--- config.mk ---
export PLATFORM = asap7
export DESIGN_NAME = rename_rat
export DESIGN_NICKNAME = d
export VERILOG_FILES = /design/src/rtl/rename_rat_pkg.sv /design/src/rtl/rename_rat_lookup.sv /design/src/rtl/rename_rat.sv
export SDC_FILE = /design/constraint.sdc
export NUM_CORES = 1
export LEC_CHECK = 0
export BUFFER_PORTS_ARGS = -buffer_cell BUFx4_ASAP7_75t_R
export CAP_MARGIN = 20
export CORE_MARGIN = 0.75
export CORE_UTILIZATION = 52
export CORNER = WC
export CTS_BUF_LIST = BUFx16f_ASAP7_75t_R
export DETAILED_ROUTE_END_ITERATION = 10
export GPL_TIMING_DRIVEN = 0
export PLACE_DENSITY = 0.71
export REMOVE_ABC_BUFFERS = 1
export SLEW_MARGIN = 30
export SYNTH_ARGS = -nofsm -noshare
export SYNTH_HDL_FRONTEND = slang
export SYNTH_SLANG_ARGS = --single-unit
--- constraint.sdc ---
# times in ps, capacitances in fF
create_clock -name clk -period 920 [get_ports clk]
set_clock_uncertainty 20 [all_clocks]
set_input_delay 46 -clock clk [delete_from_list [all_inputs] [get_ports clk]]
set_output_delay 46 -clock clk [all_outputs]
set_load 10 [all_outputs]
--- src/rtl/rename_rat_pkg.sv ---
// Shared constants and types for the register alias table.
package rename_rat_pkg;

    localparam int ARCH_REGS = 32;
    localparam int AREG_W    = 5;
    localparam int ROB_W     = 4;

    // r0 is hardwired zero and never has an in-flight producer
    localparam logic [AREG_W-1:0] REG_ZERO = '0;

    // One alias-table entry: is a producer in flight, and which ROB slot holds it
    typedef struct packed {
        logic             valid;
        logic [ROB_W-1:0] rob;
    } rat_entry;

endpackage

--- src/rtl/rename_rat_lookup.sv ---
// Alias-table read port: selects one entry, masks r0, and hides a producer
// that is retiring this very cycle (the register file forwards its result).
module rename_rat_lookup
    import rename_rat_pkg::*;
(
    input  logic [AREG_W-1:0]             src_addr,
    input  rat_entry [ARCH_REGS-1:0]      rat_table,
    input  logic                          commit_en,
    input  logic [AREG_W-1:0]             commit_dst,
    input  logic [ROB_W-1:0]              commit_rob,
    output logic                          src_valid,
    output logic [ROB_W-1:0]              src_rob
);

    rat_entry sel_entry;
    logic     commit_bypass;

    // Read mux with commit bypass; an invalid result always reports tag 0
    always_comb begin
        sel_entry     = rat_table[src_addr];
        commit_bypass = commit_en && (src_addr == commit_dst) &&
                        sel_entry.valid && (sel_entry.rob == commit_rob);
        src_valid     = sel_entry.valid && !commit_bypass && (src_addr != REG_ZERO);
        src_rob       = src_valid ? sel_entry.rob : '0;
    end

endmodule

--- src/rtl/rename_rat.sv ---
// Register alias table: tracks the youngest in-flight producer of every
// architectural register. Rename allocates, commit releases a matching tag,
// flush clears everything. Lookups are combinational from the current table.
module rename_rat
    import rename_rat_pkg::*;
(
    input  logic                clk,
    input  logic                resetn,
    input  logic                snoop_hit,
    input  logic                bco_valid,
    input  logic [AREG_W-1:0]   i_src0_addr,
    input  logic [AREG_W-1:0]   i_src1_addr,
    output logic                o_rat_src0_valid,
    output logic [ROB_W-1:0]    o_rat_src0_rob,
    output logic                o_rat_src1_valid,
    output logic [ROB_W-1:0]    o_rat_src1_rob,
    input  logic                i_rename_en,
    input  logic [AREG_W-1:0]   i_rename_dst,
    input  logic [ROB_W-1:0]    i_rename_rob,
    input  logic                i_commit_en,
    input  logic [AREG_W-1:0]   i_commit_dst,
    input  logic [ROB_W-1:0]    i_commit_rob,
    output logic [AREG_W:0]     o_inflight_cnt
);

    rat_entry [ARCH_REGS-1:0] rat_table;
    logic                     flush;
    logic                     rename_valid;
    logic                     rename_new;
    logic                     commit_match;
    logic                     commit_dec;
    logic [AREG_W:0]          cnt_reg;
    logic [AREG_W:0]          cnt_next;

    assign flush = bco_valid || snoop_hit;

    // Per-register storage; only the valid bit is reset, tags are don't-care when invalid
    generate
        for (genvar gi = 0; gi < ARCH_REGS; gi++) begin : g_entry
            if (gi == 0) begin : g_zero
                assign rat_table[gi] = '0;
            end else begin : g_reg
                logic             valid_reg;
                logic             valid_next;
                logic [ROB_W-1:0] rob_reg;
                logic             rename_hit;
                logic             commit_hit;

                assign rename_hit = i_rename_en && (i_rename_dst == AREG_W'(gi));
                assign commit_hit = i_commit_en && (i_commit_dst == AREG_W'(gi)) &&
                                    valid_reg && (rob_reg == i_commit_rob);

                // Flush beats rename, rename beats a same-cycle commit
                always_comb begin
                    valid_next = valid_reg;
                    if (flush)
                        valid_next = 1'b0;
                    else if (rename_hit)
                        valid_next = 1'b1;
                    else if (commit_hit)
                        valid_next = 1'b0;
                end

                // Valid bit register, cleared asynchronously
                always_ff @(posedge clk or negedge resetn) begin
                    if (!resetn)
                        valid_reg <= 1'b0;
                    else
                        valid_reg <= valid_next;
                end

                // Tag capture on rename; harmless during flush since valid drops
                always_ff @(posedge clk) begin
                    if (rename_hit)
                        rob_reg <= i_rename_rob;
                end

                assign rat_table[gi] = '{valid: valid_reg, rob: rob_reg};
            end
        end
    endgenerate

    // Incremental occupancy: +1 for a fresh mapping, -1 for a release not cancelled by a same-register rename
    always_comb begin
        rename_valid = i_rename_en && (i_rename_dst != REG_ZERO);
        rename_new   = rename_valid && !rat_table[i_rename_dst].valid;
        commit_match = i_commit_en && (i_commit_dst != REG_ZERO) &&
                       rat_table[i_commit_dst].valid &&
                       (rat_table[i_commit_dst].rob == i_commit_rob);
        commit_dec   = commit_match && !(rename_valid && (i_rename_dst == i_commit_dst));
        if (flush)
            cnt_next = '0;
        else
            cnt_next = cnt_reg + (AREG_W+1)'(rename_new) - (AREG_W+1)'(commit_dec);
    end

    // Occupancy counter register
    always_ff @(posedge clk or negedge resetn) begin
        if (!resetn)
            cnt_reg <= '0;
        else
            cnt_reg <= cnt_next;
    end

    assign o_inflight_cnt = cnt_reg;

    rename_rat_lookup u_lookup_src0 (
        .src_addr   (i_src0_addr),
        .rat_table  (rat_table),
        .commit_en  (i_commit_en),
        .commit_dst (i_commit_dst),
        .commit_rob (i_commit_rob),
        .src_valid  (o_rat_src0_valid),
        .src_rob    (o_rat_src0_rob)
    );

    rename_rat_lookup u_lookup_src1 (
        .src_addr   (i_src1_addr),
        .rat_table  (rat_table),
        .commit_en  (i_commit_en),
        .commit_dst (i_commit_dst),
        .commit_rob (i_commit_rob),
        .src_valid  (o_rat_src1_valid),
        .src_rob    (o_rat_src1_rob)
    );

endmodule
==> results of run 1 <==
[cell type report]
type	count	share of cell area
clock buffers	20	0.02813
clock inverters	11	0.003196
inverters	145	0.02858
multi-input cells	1400	0.6432
flip-flops and latches	161	0.2200
well taps	150	0.01918
tie cells	37	0.007096
repair buffers	81	0.05057
[metal layers]
metal	vias up	share of wire	global-route usage
M7	-	0	0
M2	10027	0.34	0.3723
M1	6454	-	-
M3	1673	0.47	0.3077
M4	195	0.16	0.05854
M6	0	0.0016	0
M5	5	0.026	0.03453
[cells by family after synthesis]
logic type | count (synthesis)
buffers and inverters | 329
AND/OR/NAND/NOR | 695
AO/OA/AOI/OAI | 600
adder cells (fa/ha/maj) | 1
other | 1
XOR/XNOR | 104
flip-flops | 161
[critical path: stages]
cell and delay, ps:
BUFx10 38, BUFx24 58, BUFx24 54, OA211x2 80
OR3x1 54, AO33x2 62, OR3x1 56, XNOR2x2 54
AND4x1 65, NOR2x1 35, OR2x2 45, FAx1 46
INVx1 28, OR4x1 59, AND2x2 34, XNOR2x2 41
AND2x2 28
[how the worst max path moves through the flow]
stage                     from                           to  slack (ps)  depth (start not counted)
2_1_floorplan  i_commit_dst[0]  o_inflight_cnt[4]$_DFF_PN0_          60                         15
3_3_place_gp   i_commit_dst[1]  o_inflight_cnt[4]$_DFF_PN0_        -247                         16
3_5_place_dp   i_commit_dst[0]  o_inflight_cnt[4]$_DFF_PN0_         -84                         18
4_1_cts        i_commit_dst[0]  o_inflight_cnt[4]$_DFF_PN0_         0.1                         18
5_1_grt        i_commit_dst[1]  o_inflight_cnt[4]$_DFF_PN0_        -0.8                         17
6_report       i_commit_dst[1]  o_inflight_cnt[4]$_DFF_PN0_          16                         17
[synth_stat cells (all sizes together), types with 6 or more instances]
master / instances
OA21: 174
XOR2: 93
NAND2: 302
AO21: 113
AO221: 21
OA22: 11
OR5: 7
DFFHQN: 124
DFFASRHQN: 37
XNOR2: 11
OR4: 13
OAI21: 20
AOI21: 27
OR3: 87
NOR2: 94
AO222: 8
AND2: 61
INV: 145
AND3: 71
AND5: 11
OR2: 6
OA211: 199
AOI211: 7
BUF: 184
AND4: 37
[power groups by stage]
| stage | registers, mW | logic (mW) | clock network (mW) |
|---|---|---|---|
| after CTS | 0.236 | 0.249 | 0.194 |
| after floorplan | 0.233 | 0.195 | 0 |
| after detailed placement | 0.240 | 0.248 | 0 |
| final | 0.237 | 0.253 | 0.193 |
| after global placement | 0.239 | 0.242 | 0 |
| after global routing | 0.239 | 0.261 | 0.199 |
[stage by stage]
stage	instance area, µm²	std cells	power, mW
after global placement	214.2	1942	0.4813
after floorplan	204.8	1743	0.4281
after detailed placement	220.4	1969	0.4878
final	228.1	2005	0.6829
after CTS	228.0	2005	0.6794
after global routing	228.1	2005	0.6994
[what timing repair did]
item | CTS | global route
setup endpoints to repair | 0 | 1
hold buffers | 5 | 0
hold endpoints to repair | 38 | 0
==> flow_metrics.env, run 1 <==
export IMPL_status="complete, no violations"
export IMPL_synth_top_cell_area_share=0.1665
export IMPL_p_switching_mw=0.2270
export IMPL_yosys_area_top_type="DFFHQNx1"
export IMPL_ios=50
export IMPL_setup_violations_final=0
export IMPL_fmax_ghz=1.107
export IMPL_initial_core_util=0.5255
export IMPL_r2r_end="o_inflight_cnt[4]$_DFF_PN0_"
export IMPL_drive_gt1_frac=0.3741
export IMPL_cts_tree="built"
export IMPL_setup_slack_ps=16.27
export IMPL_layout_common_cells="NAND2x1, OA211x2, OA21x2, INVx1, DFFHQNx1"
export IMPL_synth_comb_area_leader="compound AO/OA/AOI/OAI gates"
export IMPL_cp_max_fo=63
export IMPL_hpwl_mm=4.364
export IMPL_drc=0
export IMPL_vias=18354
export IMPL_wl_m3_mm=3.030
export IMPL_leakage_nw=2546
export IMPL_postSynthAreaPerCell_um2=0.1149
export IMPL_hold_viol_final=0
export IMPL_largest_reg_flops=124
export IMPL_grt_pass1_vias=15401
export IMPL_clk_latency_ps=90
export IMPL_worst_hold_path_type="input port to flip-flop"
export IMPL_netlist_area_um2=217.2
export IMPL_fillers=2183
export IMPL_ys_types=43
export IMPL_postRouteAntennaNets=0
export IMPL_cts_root_buf="BUFx16f"
export IMPL_p_sw_frac=0.3324
export IMPL_antenna_cells=0
export IMPL_grt_ovfl_total=0
export IMPL_pwr_density_cell_nw_per_um2=2994
export IMPL_seqCellArea_um2=50.18
export IMPL_grt_usage=0.1582
export IMPL_yosys_area_share_simple=0.2877
export IMPL_fp_coreArea_um2=413.3
export IMPL_setup_tns_ps=0
export IMPL_synth_fa_ha_area_frac=0.0009397
export IMPL_reg2reg_setup_slack_ps=56
export IMPL_clock_sinks=161
export IMPL_crit_type="input port to flip-flop"
export IMPL_cts_path_max_buffers=2
export IMPL_rr_startpoint="g_entry[27].g_reg.rob_reg[2]$_DFFE_PP_"
export IMPL_chipWidth_um=21.94
export IMPL_period_share=0.9823
export IMPL_tightest_slew_ps=216.3
export IMPL_place_congestion=0.6308
export IMPL_rr_worst_depth=15
export IMPL_placementRows=75
export IMPL_holdPathEnd="g_entry[19].g_reg.valid_reg$_DFFE_PN0P_"
export IMPL_slew_viol_final=0
export IMPL_p_seq_frac=0.347
export IMPL_yosysSeqAreaShare=0.2310
export IMPL_cts_setup_buffers=0
export IMPL_wl_m2_mm=2.191
export IMPL_cts_max_level=4
export IMPL_netlist_instances=1891
export IMPL_grt_max_degree=64
export IMPL_area_growth_syn_to_layout_pct=5.001
export IMPL_wl_mm=6.400
export IMPL_numCtsBuffers=17
export IMPL_firstDrtPassIters=4
export IMPL_end_kind="flip-flop"
export IMPL_synth_seq_cells=161
export IMPL_ir_worst_vdd_uv=1296
export IMPL_wl_per_cell_um=3.192
export IMPL_cap_violations=0
export IMPL_dieArea_um2=481.3
export IMPL_finalCriticalPeriod_ps=903.7
export IMPL_slew_headroom=0.3240
export IMPL_multi_input_area_um2=146.7
export IMPL_grt_pass1_wl_mm=9.241
export IMPL_hold_path_depth=3
export IMPL_final_common_cell="NAND2x1"
export IMPL_clkPwrFrac=0.283
export IMPL_synth_xor_area_share=0.07679
export IMPL_cts_clk_slew_worst_paths_ps=19
export IMPL_synthTopCellsByArea="DFFHQNx1, NAND2x1, OA211x2"
export IMPL_ys_flop_type="DFFHQNx1"
export IMPL_combPwrFrac=0.370
export IMPL_critPathRequiredTime_ps=950
export IMPL_internal_power_mw=0.4534
export IMPL_post_route_util=0.5518
export IMPL_route_m4_wl_mm=1.002
export IMPL_ys_warn_count=1
export IMPL_pre_cts_ws_ps=-83.60
export IMPL_hold_start="snoop_hit"
export IMPL_synth_compound_area_frac=0.3097
export IMPL_die_y_um=21.94
export IMPL_holdWs_ps=7.129
export IMPL_start_kind="input port"
export IMPL_port_buffers=49
export IMPL_drt_vias_per_instance=9.154
export IMPL_drt_first_iter_violations=621
export IMPL_critPathArrivalTime_ps=934
export IMPL_nets=1878
export IMPL_synthArstFlopShare=0.2298
Note: power is estimated with default switching activity, not from simulation.
==> run 2, diff against run 1 <==
--- a/config.mk
+++ b/config.mk
@@ -7,6 +7,7 @@
 export LEC_CHECK = 0
 export BUFFER_PORTS_ARGS = -buffer_cell BUFx4_ASAP7_75t_R
 export CAP_MARGIN = 20
+export CORE_ASPECT_RATIO = 1.25
 export CORE_MARGIN = 0.75
 export CORE_UTILIZATION = 52
 export CORNER = WC
==> constraint.sdc (replaced) <==
# times in ps, capacitances in fF
create_clock -name clk -period 920 [get_ports clk]
set_clock_uncertainty 20 [all_clocks]
set_input_delay 230 -clock clk [delete_from_list [all_inputs] [get_ports clk]]
set_output_delay 230 -clock clk [all_outputs]
set_load 10 [all_outputs]
==> flow_metrics.env, run 2 (synthesis gave the netlist of run 1 again) <==
export IMPL_status="finished, violations left"
export IMPL_violations="setup timing"
export IMPL_port_buffers=49
export IMPL_drive_gt1_frac=0.4050
export IMPL_vias=19395
export IMPL_area_growth_syn_to_layout_pct=10.61
export IMPL_clock_sinks=161
export IMPL_cts_max_level=4
export IMPL_wl_mm=7.190
export IMPL_cts_path_max_buffers=2
export IMPL_hold_viol_final=0
export IMPL_holdWs_ps=83.78
export IMPL_wl_m2_mm=2.090
export IMPL_finalCriticalPeriod_ps=1030
export IMPL_fp_coreArea_um2=414.0
export IMPL_drt_first_iter_violations=551
export IMPL_cts_root_buf="BUFx16f"
export IMPL_postRouteAntennaNets=0
export IMPL_route_m4_wl_mm=1.268
export IMPL_clk_latency_ps=93
export IMPL_slowest_stage="AO32x2"
export IMPL_worst_hold_path_type="flip-flop to flip-flop"
export IMPL_placementRows=84
export IMPL_grt_usage=0.1750
export IMPL_hpwl_mm=4.345
export IMPL_place_congestion=0.6619
export IMPL_crit_type="input port to output pin"
export IMPL_start_kind="input port"
export IMPL_final_area_um2=240.2
export IMPL_wl_per_cell_um=3.450
export IMPL_tightest_slew_ps=209.3
export IMPL_gr_usage_m4=0.05879
export IMPL_grt_ovfl_total=0
export IMPL_drc=0
export IMPL_slew_viol_final=0
export IMPL_leakage_nw=2787
export IMPL_numCtsBuffers=17
export IMPL_reg2reg_setup_slack_ps=81
export IMPL_wl_m3_mm=3.523
export IMPL_largest_reg_flops=124
export IMPL_crit_chain="BUFx24, INVx13, BUFx12f, OA211x2, OR3x1, AND3x1, OR3x1, OAI21x1, XNOR2x2, AO32x2, BUFx3, NOR2x2, BUFx6f"
export IMPL_die_y_um=24.35
export IMPL_setup_violations_final=11
export IMPL_path_common_cell="OR3x1"
export IMPL_antenna_cells=0
export IMPL_rr_worst_depth=15
export IMPL_cp_max_fo=39
export IMPL_cts_hold_buffers=0
export IMPL_ios=50
export IMPL_final_common_cell="NAND2x1"
export IMPL_finalPower_mw=0.7001
export IMPL_use_m2=0.3736
export IMPL_setup_tns_ps=-858.7
export IMPL_pre_cts_ws_ps=-288.8
export IMPL_grt_pass1_vias=16491
export IMPL_layout_common_cells="NAND2x1, OA211x2, OA21x2, INVx1, DFFHQNx1"
export IMPL_chipWidth_um=19.78
export IMPL_dieArea_um2=481.6
export IMPL_cts_clk_slew_worst_paths_ps=19
export IMPL_grtUsagem3=0.3643
export IMPL_pwr_density_cell_nw_per_um2=2914
export IMPL_rsz0062_at_grt="true"
export IMPL_cts_tree="built"
export IMPL_period_share=1.119
export IMPL_critPathRequiredTime_ps=670
export IMPL_setup_slack_ps=-109.8
export IMPL_ir_worst_vdd_uv=1616
export IMPL_initial_core_util=0.5247
export IMPL_firstDrtPassIters=4
export IMPL_fmax_ghz=0.9711
export IMPL_cpPeakStageDelay_ps=73
export IMPL_grt_max_degree=50
export IMPL_critPathArrivalTime_ps=780
export IMPL_grt_pass1_wl_mm=10.02
export IMPL_drt_vias_per_instance=9.307
export IMPL_r2r_end="o_inflight_cnt[4]$_DFF_PN0_"
export IMPL_nets=1938
export IMPL_placed_cell_area_um2=219.3
export IMPL_path_depth=13
export IMPL_crit_family="buffers and inverters"
export IMPL_end_kind="output pin"
export IMPL_grt_busiest_layer="M2"
export IMPL_slew_headroom=0.3459
export IMPL_crit_start="i_src0_addr[0]"
export IMPL_fillers=2168
export IMPL_cap_violations=0
export IMPL_crit_end="o_rat_src0_rob[3]"
export IMPL_rr_startpoint="g_entry[10].g_reg.rob_reg[2]$_DFFE_PP_"
export IMPL_path_buf_inv=5
run 2: cell types whose count changed in the layout (fill, tap and decap cells not counted), sizes merged:
cell and delta:
BUF +56, INV +5
run 2: worst min-delay path by stage:
stage                                                        from                                      end  slack (ps)  cells past startpoint
after CTS                   g_entry[2].g_reg.rob_reg[0]$_DFFE_PP_    g_entry[2].g_reg.rob_reg[0]$_DFFE_PP_          83                      2
final                       g_entry[2].g_reg.rob_reg[0]$_DFFE_PP_    g_entry[2].g_reg.rob_reg[0]$_DFFE_PP_          84                      2
after detailed placement    g_entry[2].g_reg.rob_reg[0]$_DFFE_PP_    g_entry[2].g_reg.rob_reg[0]$_DFFE_PP_          83                      2
after global placement      g_entry[2].g_reg.rob_reg[0]$_DFFE_PP_    g_entry[2].g_reg.rob_reg[0]$_DFFE_PP_          83                      2
after floorplan           g_entry[20].g_reg.valid_reg$_DFFE_PN0P_  g_entry[20].g_reg.valid_reg$_DFFE_PN0P_          80                      2
after global routing        g_entry[2].g_reg.rob_reg[0]$_DFFE_PP_    g_entry[2].g_reg.rob_reg[0]$_DFFE_PP_          87                      2
run 2: stage by stage:
step / cells / util
detailed placement: 1981 / 0.5298
global route: 2084 / 0.5804
global placement: 1960 / 0.5186
floorplan: 1743 / -
finish: 2084 / 0.5804
CTS: 2069 / 0.5738
run 2: routing by layer:
layer	up-vias	share of wire
M1	6575	-
M2	10370	0.29
M3	2174	0.49
M4	268	0.18
M5	8	0.042
M6	0	0.00070
M7	-	0
run 2: where the power goes:
part | total, mW | switching (mW) | leakage (nW) | internal (mW)
logic | 0.271 | 0.116 | 2170 | 0.153
registers | 0.238 | 0.0458 | 468 | 0.192
clock network | 0.191 | 0.0760 | 149 | 0.115
run 2: tightest hold or removal path: cells and delay by family, from the launching register on:
family | cells | cell delay [ps]
compound gates | 1 | 24
simple gates | 1 | 17
flops | 1 | 82
run 2: repair_timing:
| item | CTS | global route |
|---|---|---|
| pin swaps | 30 | 29 |
| setup buffers | 33 | 11 |
| endpoints found under the hold margin | 0 | 0 |
| gates cloned | 23 | 4 |
| resized for setup | 95 | 24 |
| setup endpoints to repair | 13 | 12 |
run 2: layout make-up:
| cell class | count | area, µm² | area share |
|---|---|---|---|
| multi-input combinational | 1400 | 147.5 | 0.6141 |
| sequential | 161 | 50.18 | 0.2089 |
| timing repair buffer | 138 | 21.45 | 0.08927 |
| inverter | 145 | 7.130 | 0.02968 |
| clock buffer | 19 | 6.094 | 0.02537 |
| tap | 168 | 4.899 | 0.02039 |
| tie | 37 | 1.618 | 0.006736 |
| clock inverter | 13 | 0.9914 | 0.004127 |
| timing repair inverter | 3 | 0.3499 | 0.001456 |
==> run 3, diff against run 2 <==
--- a/config.mk
+++ b/config.mk
@@ -5,6 +5,7 @@
 export SDC_FILE = /design/constraint.sdc
 export NUM_CORES = 1
 export LEC_CHECK = 0
+export ABC_AREA = 1
 export BUFFER_PORTS_ARGS = -buffer_cell BUFx4_ASAP7_75t_R
 export CAP_MARGIN = 20
 export CORE_ASPECT_RATIO = 1.25
@@ -19,4 +20,6 @@
 export SLEW_MARGIN = 30
 export SYNTH_ARGS = -nofsm -noshare
 export SYNTH_HDL_FRONTEND = slang
+export SYNTH_HIERARCHICAL = 1
+export SYNTH_MINIMUM_KEEP_SIZE = 0
 export SYNTH_SLANG_ARGS = --single-unit
==> flow_metrics.env, run 3 <==
export IMPL_hpwl_mm=5.944
export IMPL_postRouteAntennaNets=0
export IMPL_rr_worst_depth=17
export IMPL_crit_type="input port to output pin"
export IMPL_cts_path_max_buffers=2
export IMPL_wl_m2_mm=2.477
export IMPL_placementRows=92
export IMPL_place_congestion=0.6754
export IMPL_postSynthAreaPerCell_um2=0.1082
export IMPL_clock_sinks=161
export IMPL_netlist_instances=2423
export IMPL_route_m4_wl_mm=1.306
export IMPL_p_seq_frac=0.295
export IMPL_pwr_density_cell_nw_per_um2=2706
export IMPL_area_growth_syn_to_layout_pct=11.21
export IMPL_fillers=2530
export IMPL_cts_root_buf="BUFx16f"
export IMPL_layout_common_cells="INVx1, NOR2x1, OAI21x1, AOI21x1, NAND2x1"
export IMPL_worst_hold_path_type="flip-flop to flip-flop"
export IMPL_cap_violations=0
export IMPL_yosysMostFrequentCell="INVx1"
export IMPL_holdPathEnd="g_entry[2].g_reg.rob_reg[2]$_DFFE_PP_"
export IMPL_rsz0062_at_grt="true"
export IMPL_slew_viol_final=0
export IMPL_synth_seq_cells=161
export IMPL_start_kind="input port"
export IMPL_setup_tns_ps=-588.7
export IMPL_synth_common_cells="INVx1, NOR2x1, OAI21x1"
export IMPL_fmax_ghz=1.005
export IMPL_chipWidth_um=21.58
export IMPL_synth_compound_area_frac=0.4127
export IMPL_die_y_um=26.60
export IMPL_fp_coreArea_um2=497.6
export IMPL_internal_power_mw=0.4632
export IMPL_port_buffers=49
export IMPL_p_switching_mw=0.3224
export IMPL_yosys_area_top_type="DFFHQNx1"
export IMPL_drt_first_iter_violations=486
export IMPL_synth_fa_ha_area_frac=0.0007786
export IMPL_reg2reg_setup_slack_ps=204
export IMPL_leakage_nw=3174
export IMPL_clkPwrFrac=0.262
export IMPL_slew_headroom=0.3327
export IMPL_synth_top_cell_area_share=0.1379
export IMPL_drive_gt1_frac=0.1729
export IMPL_largest_reg_flops=124
export IMPL_grt_usage=0.1825
export IMPL_combPwrFrac=0.443
export IMPL_grt_pass1_vias=20267
export IMPL_hold_start="g_entry[2].g_reg.rob_reg[2]$_DFFE_PP_"
export IMPL_p_sw_frac=0.4087
export IMPL_ys_warn_count=34
export IMPL_cts_clk_slew_worst_paths_ps=18
export IMPL_ys_flop_type="DFFHQNx1"
export IMPL_numCtsBuffers=17
export IMPL_nets=2509
export IMPL_wl_m3_mm=4.368
export IMPL_drt_vias_per_instance=8.772
export IMPL_finalCriticalPeriod_ps=994.9
export IMPL_r2r_end="o_inflight_cnt[4]$_DFF_PN0_"
export IMPL_synth_comb_area_leader="compound AO/OA/AOI/OAI gates"
export IMPL_drc=0
export IMPL_cts_tree="built"
export IMPL_synthArstFlopShare=0.2298
export IMPL_hold_viol_final=0
export IMPL_setup_slack_ps=-74.94
export IMPL_clk_latency_ps=92
export IMPL_rr_startpoint="g_entry[29].g_reg.rob_reg[1]$_DFFE_PP_"
export IMPL_critPathRequiredTime_ps=670
export IMPL_firstDrtPassIters=4
export IMPL_ir_worst_vdd_uv=1559
export IMPL_dieArea_um2=574.2
export IMPL_grt_ovfl_total=0
export IMPL_tightest_slew_ps=213.5
export IMPL_synth_xor_area_share=0.007953
export IMPL_wl_per_cell_um=3.332
export IMPL_cts_max_level=4
export IMPL_finalPower_mw=0.7888
export IMPL_yosys_area_share_simple=0.2533
export IMPL_cts_hold_buffers=0
export IMPL_netlist_area_um2=262.2
export IMPL_wl_mm=8.899
export IMPL_ios=50
export IMPL_antenna_cells=0
export IMPL_cp_max_fo=41
export IMPL_grt_max_degree=49
export IMPL_violations="setup timing"
export IMPL_critPathArrivalTime_ps=745
export IMPL_initial_core_util=0.5268
export IMPL_end_kind="output pin"
export IMPL_synthTopCellsByArea="DFFHQNx1, OAI21x1, AOI21x1"
export IMPL_status="finished, violations left"
export IMPL_ys_types=41
export IMPL_yosysSeqAreaShare=0.1914
export IMPL_final_common_cell="INVx1"
export IMPL_setup_violations_final=10
export IMPL_period_share=1.081
export IMPL_vias=23430
export IMPL_hold_path_depth=2
export IMPL_grt_pass1_wl_mm=12.41
## run 3: cell types whose count changed after synthesis, sizes merged, moves of 84 or more
cell   delta
OAI21   +267
XOR2     -84
INV     +216
AO22     +98
AO21     +96
NOR2    +233
OA211   -193
OA21     -87
AOI21   +232
## run 3: timing repair
action / in CTS / in global routing
resized for setup: 96 / 37
endpoints found under the setup margin: 12 / 12
cloned: 21 / 6
setup buffers: 44 / 11
pin swaps: 68 / 72
## run 3: kinds of logic after synthesis
kind of cell               after synthesis
adders and majority gates                1
xor gates and xnor gates                13
AOI/OAI and AO/OA                      972
and+or+nand+nor                        722
buffers and inverters                  552
DFF                                    161
other                                    2
## run 3: power groups by stage
stage	sequential, mW	combinational [mW]	clock [mW]
final	0.233	0.349	0.206
after global routing	0.235	0.359	0.212
after CTS	0.232	0.335	0.207
after detailed placement	0.235	0.317	0
after global placement	0.236	0.311	0
after floorplan	0.230	0.246	0
## run 3: stage by stage
stage / hold WS (ps) / std cells / cell area [µm²] / utilization / setup slack [ps]
after global placement: 92.51 / 2512 / 255.7 / 0.5137 / -516.9
after CTS: 93.35 / 2654 / 288.0 / 0.5787 / -39.13
after global routing: 96.47 / 2671 / 291.6 / 0.5859 / -68.90
after floorplan: 87.94 / 2279 / 245.3 / - / -39.18
after detailed placement: 92.56 / 2557 / 266.8 / 0.5362 / -171.6
final: 93.37 / 2671 / 291.6 / 0.5859 / -74.94
## run 3: final cells by class
class / instances / area (µm²) / area share
clock inverter: 11 / 1.443 / 0.004951
multi-input combinational: 1708 / 178.9 / 0.6136
tie: 49 / 2.143 / 0.007351
timing repair buffer: 172 / 27.89 / 0.09566
timing repair inverter: 4 / 0.5978 / 0.002050
sequential: 161 / 50.18 / 0.1721
inverter: 361 / 18.30 / 0.06276
clock buffer: 21 / 6.736 / 0.02310
tap: 184 / 5.365 / 0.01840
## run 3: how the worst max path moves through the flow
| stage | end | from | cells past startpoint |
|---|---|---|---|
| floorplan | o_rat_src0_rob[0] | i_src0_addr[2] | 8 |
| global placement | o_inflight_cnt[4]$_DFF_PN0_ | i_commit_dst[0] | 19 |
| detailed placement | o_rat_src1_rob[3] | i_src1_addr[0] | 15 |
| CTS | o_rat_src1_rob[3] | i_src1_addr[0] | 16 |
| global route | o_rat_src1_rob[1] | i_src1_addr[0] | 14 |
| finish | o_rat_src1_rob[0] | i_src1_addr[0] | 14 |
## run 3: worst max-delay path, cell delays in order
cell,delay [ps]
BUFx12f,21
BUFx3,29
BUFx24,42
NAND2x2,37
AOI21x1,25
OAI21x1,34
AOI21x1,33
OAI21x1,39
NAND3x1,23
NAND2x1,29
NAND3x1,22
OAI21x1,53
NOR2x1,37
BUFx6f,42
## run 3: routing by layer
layer	up-vias	GRT usage	share of wire
M1	8042	-	-
M7	-	0.002242	0.0025
M4	447	0.05555	0.15
M5	10	0.09297	0.080
M3	2548	0.3783	0.49
M6	4	0.0001112	0.00090
M2	12379	0.3635	0.28
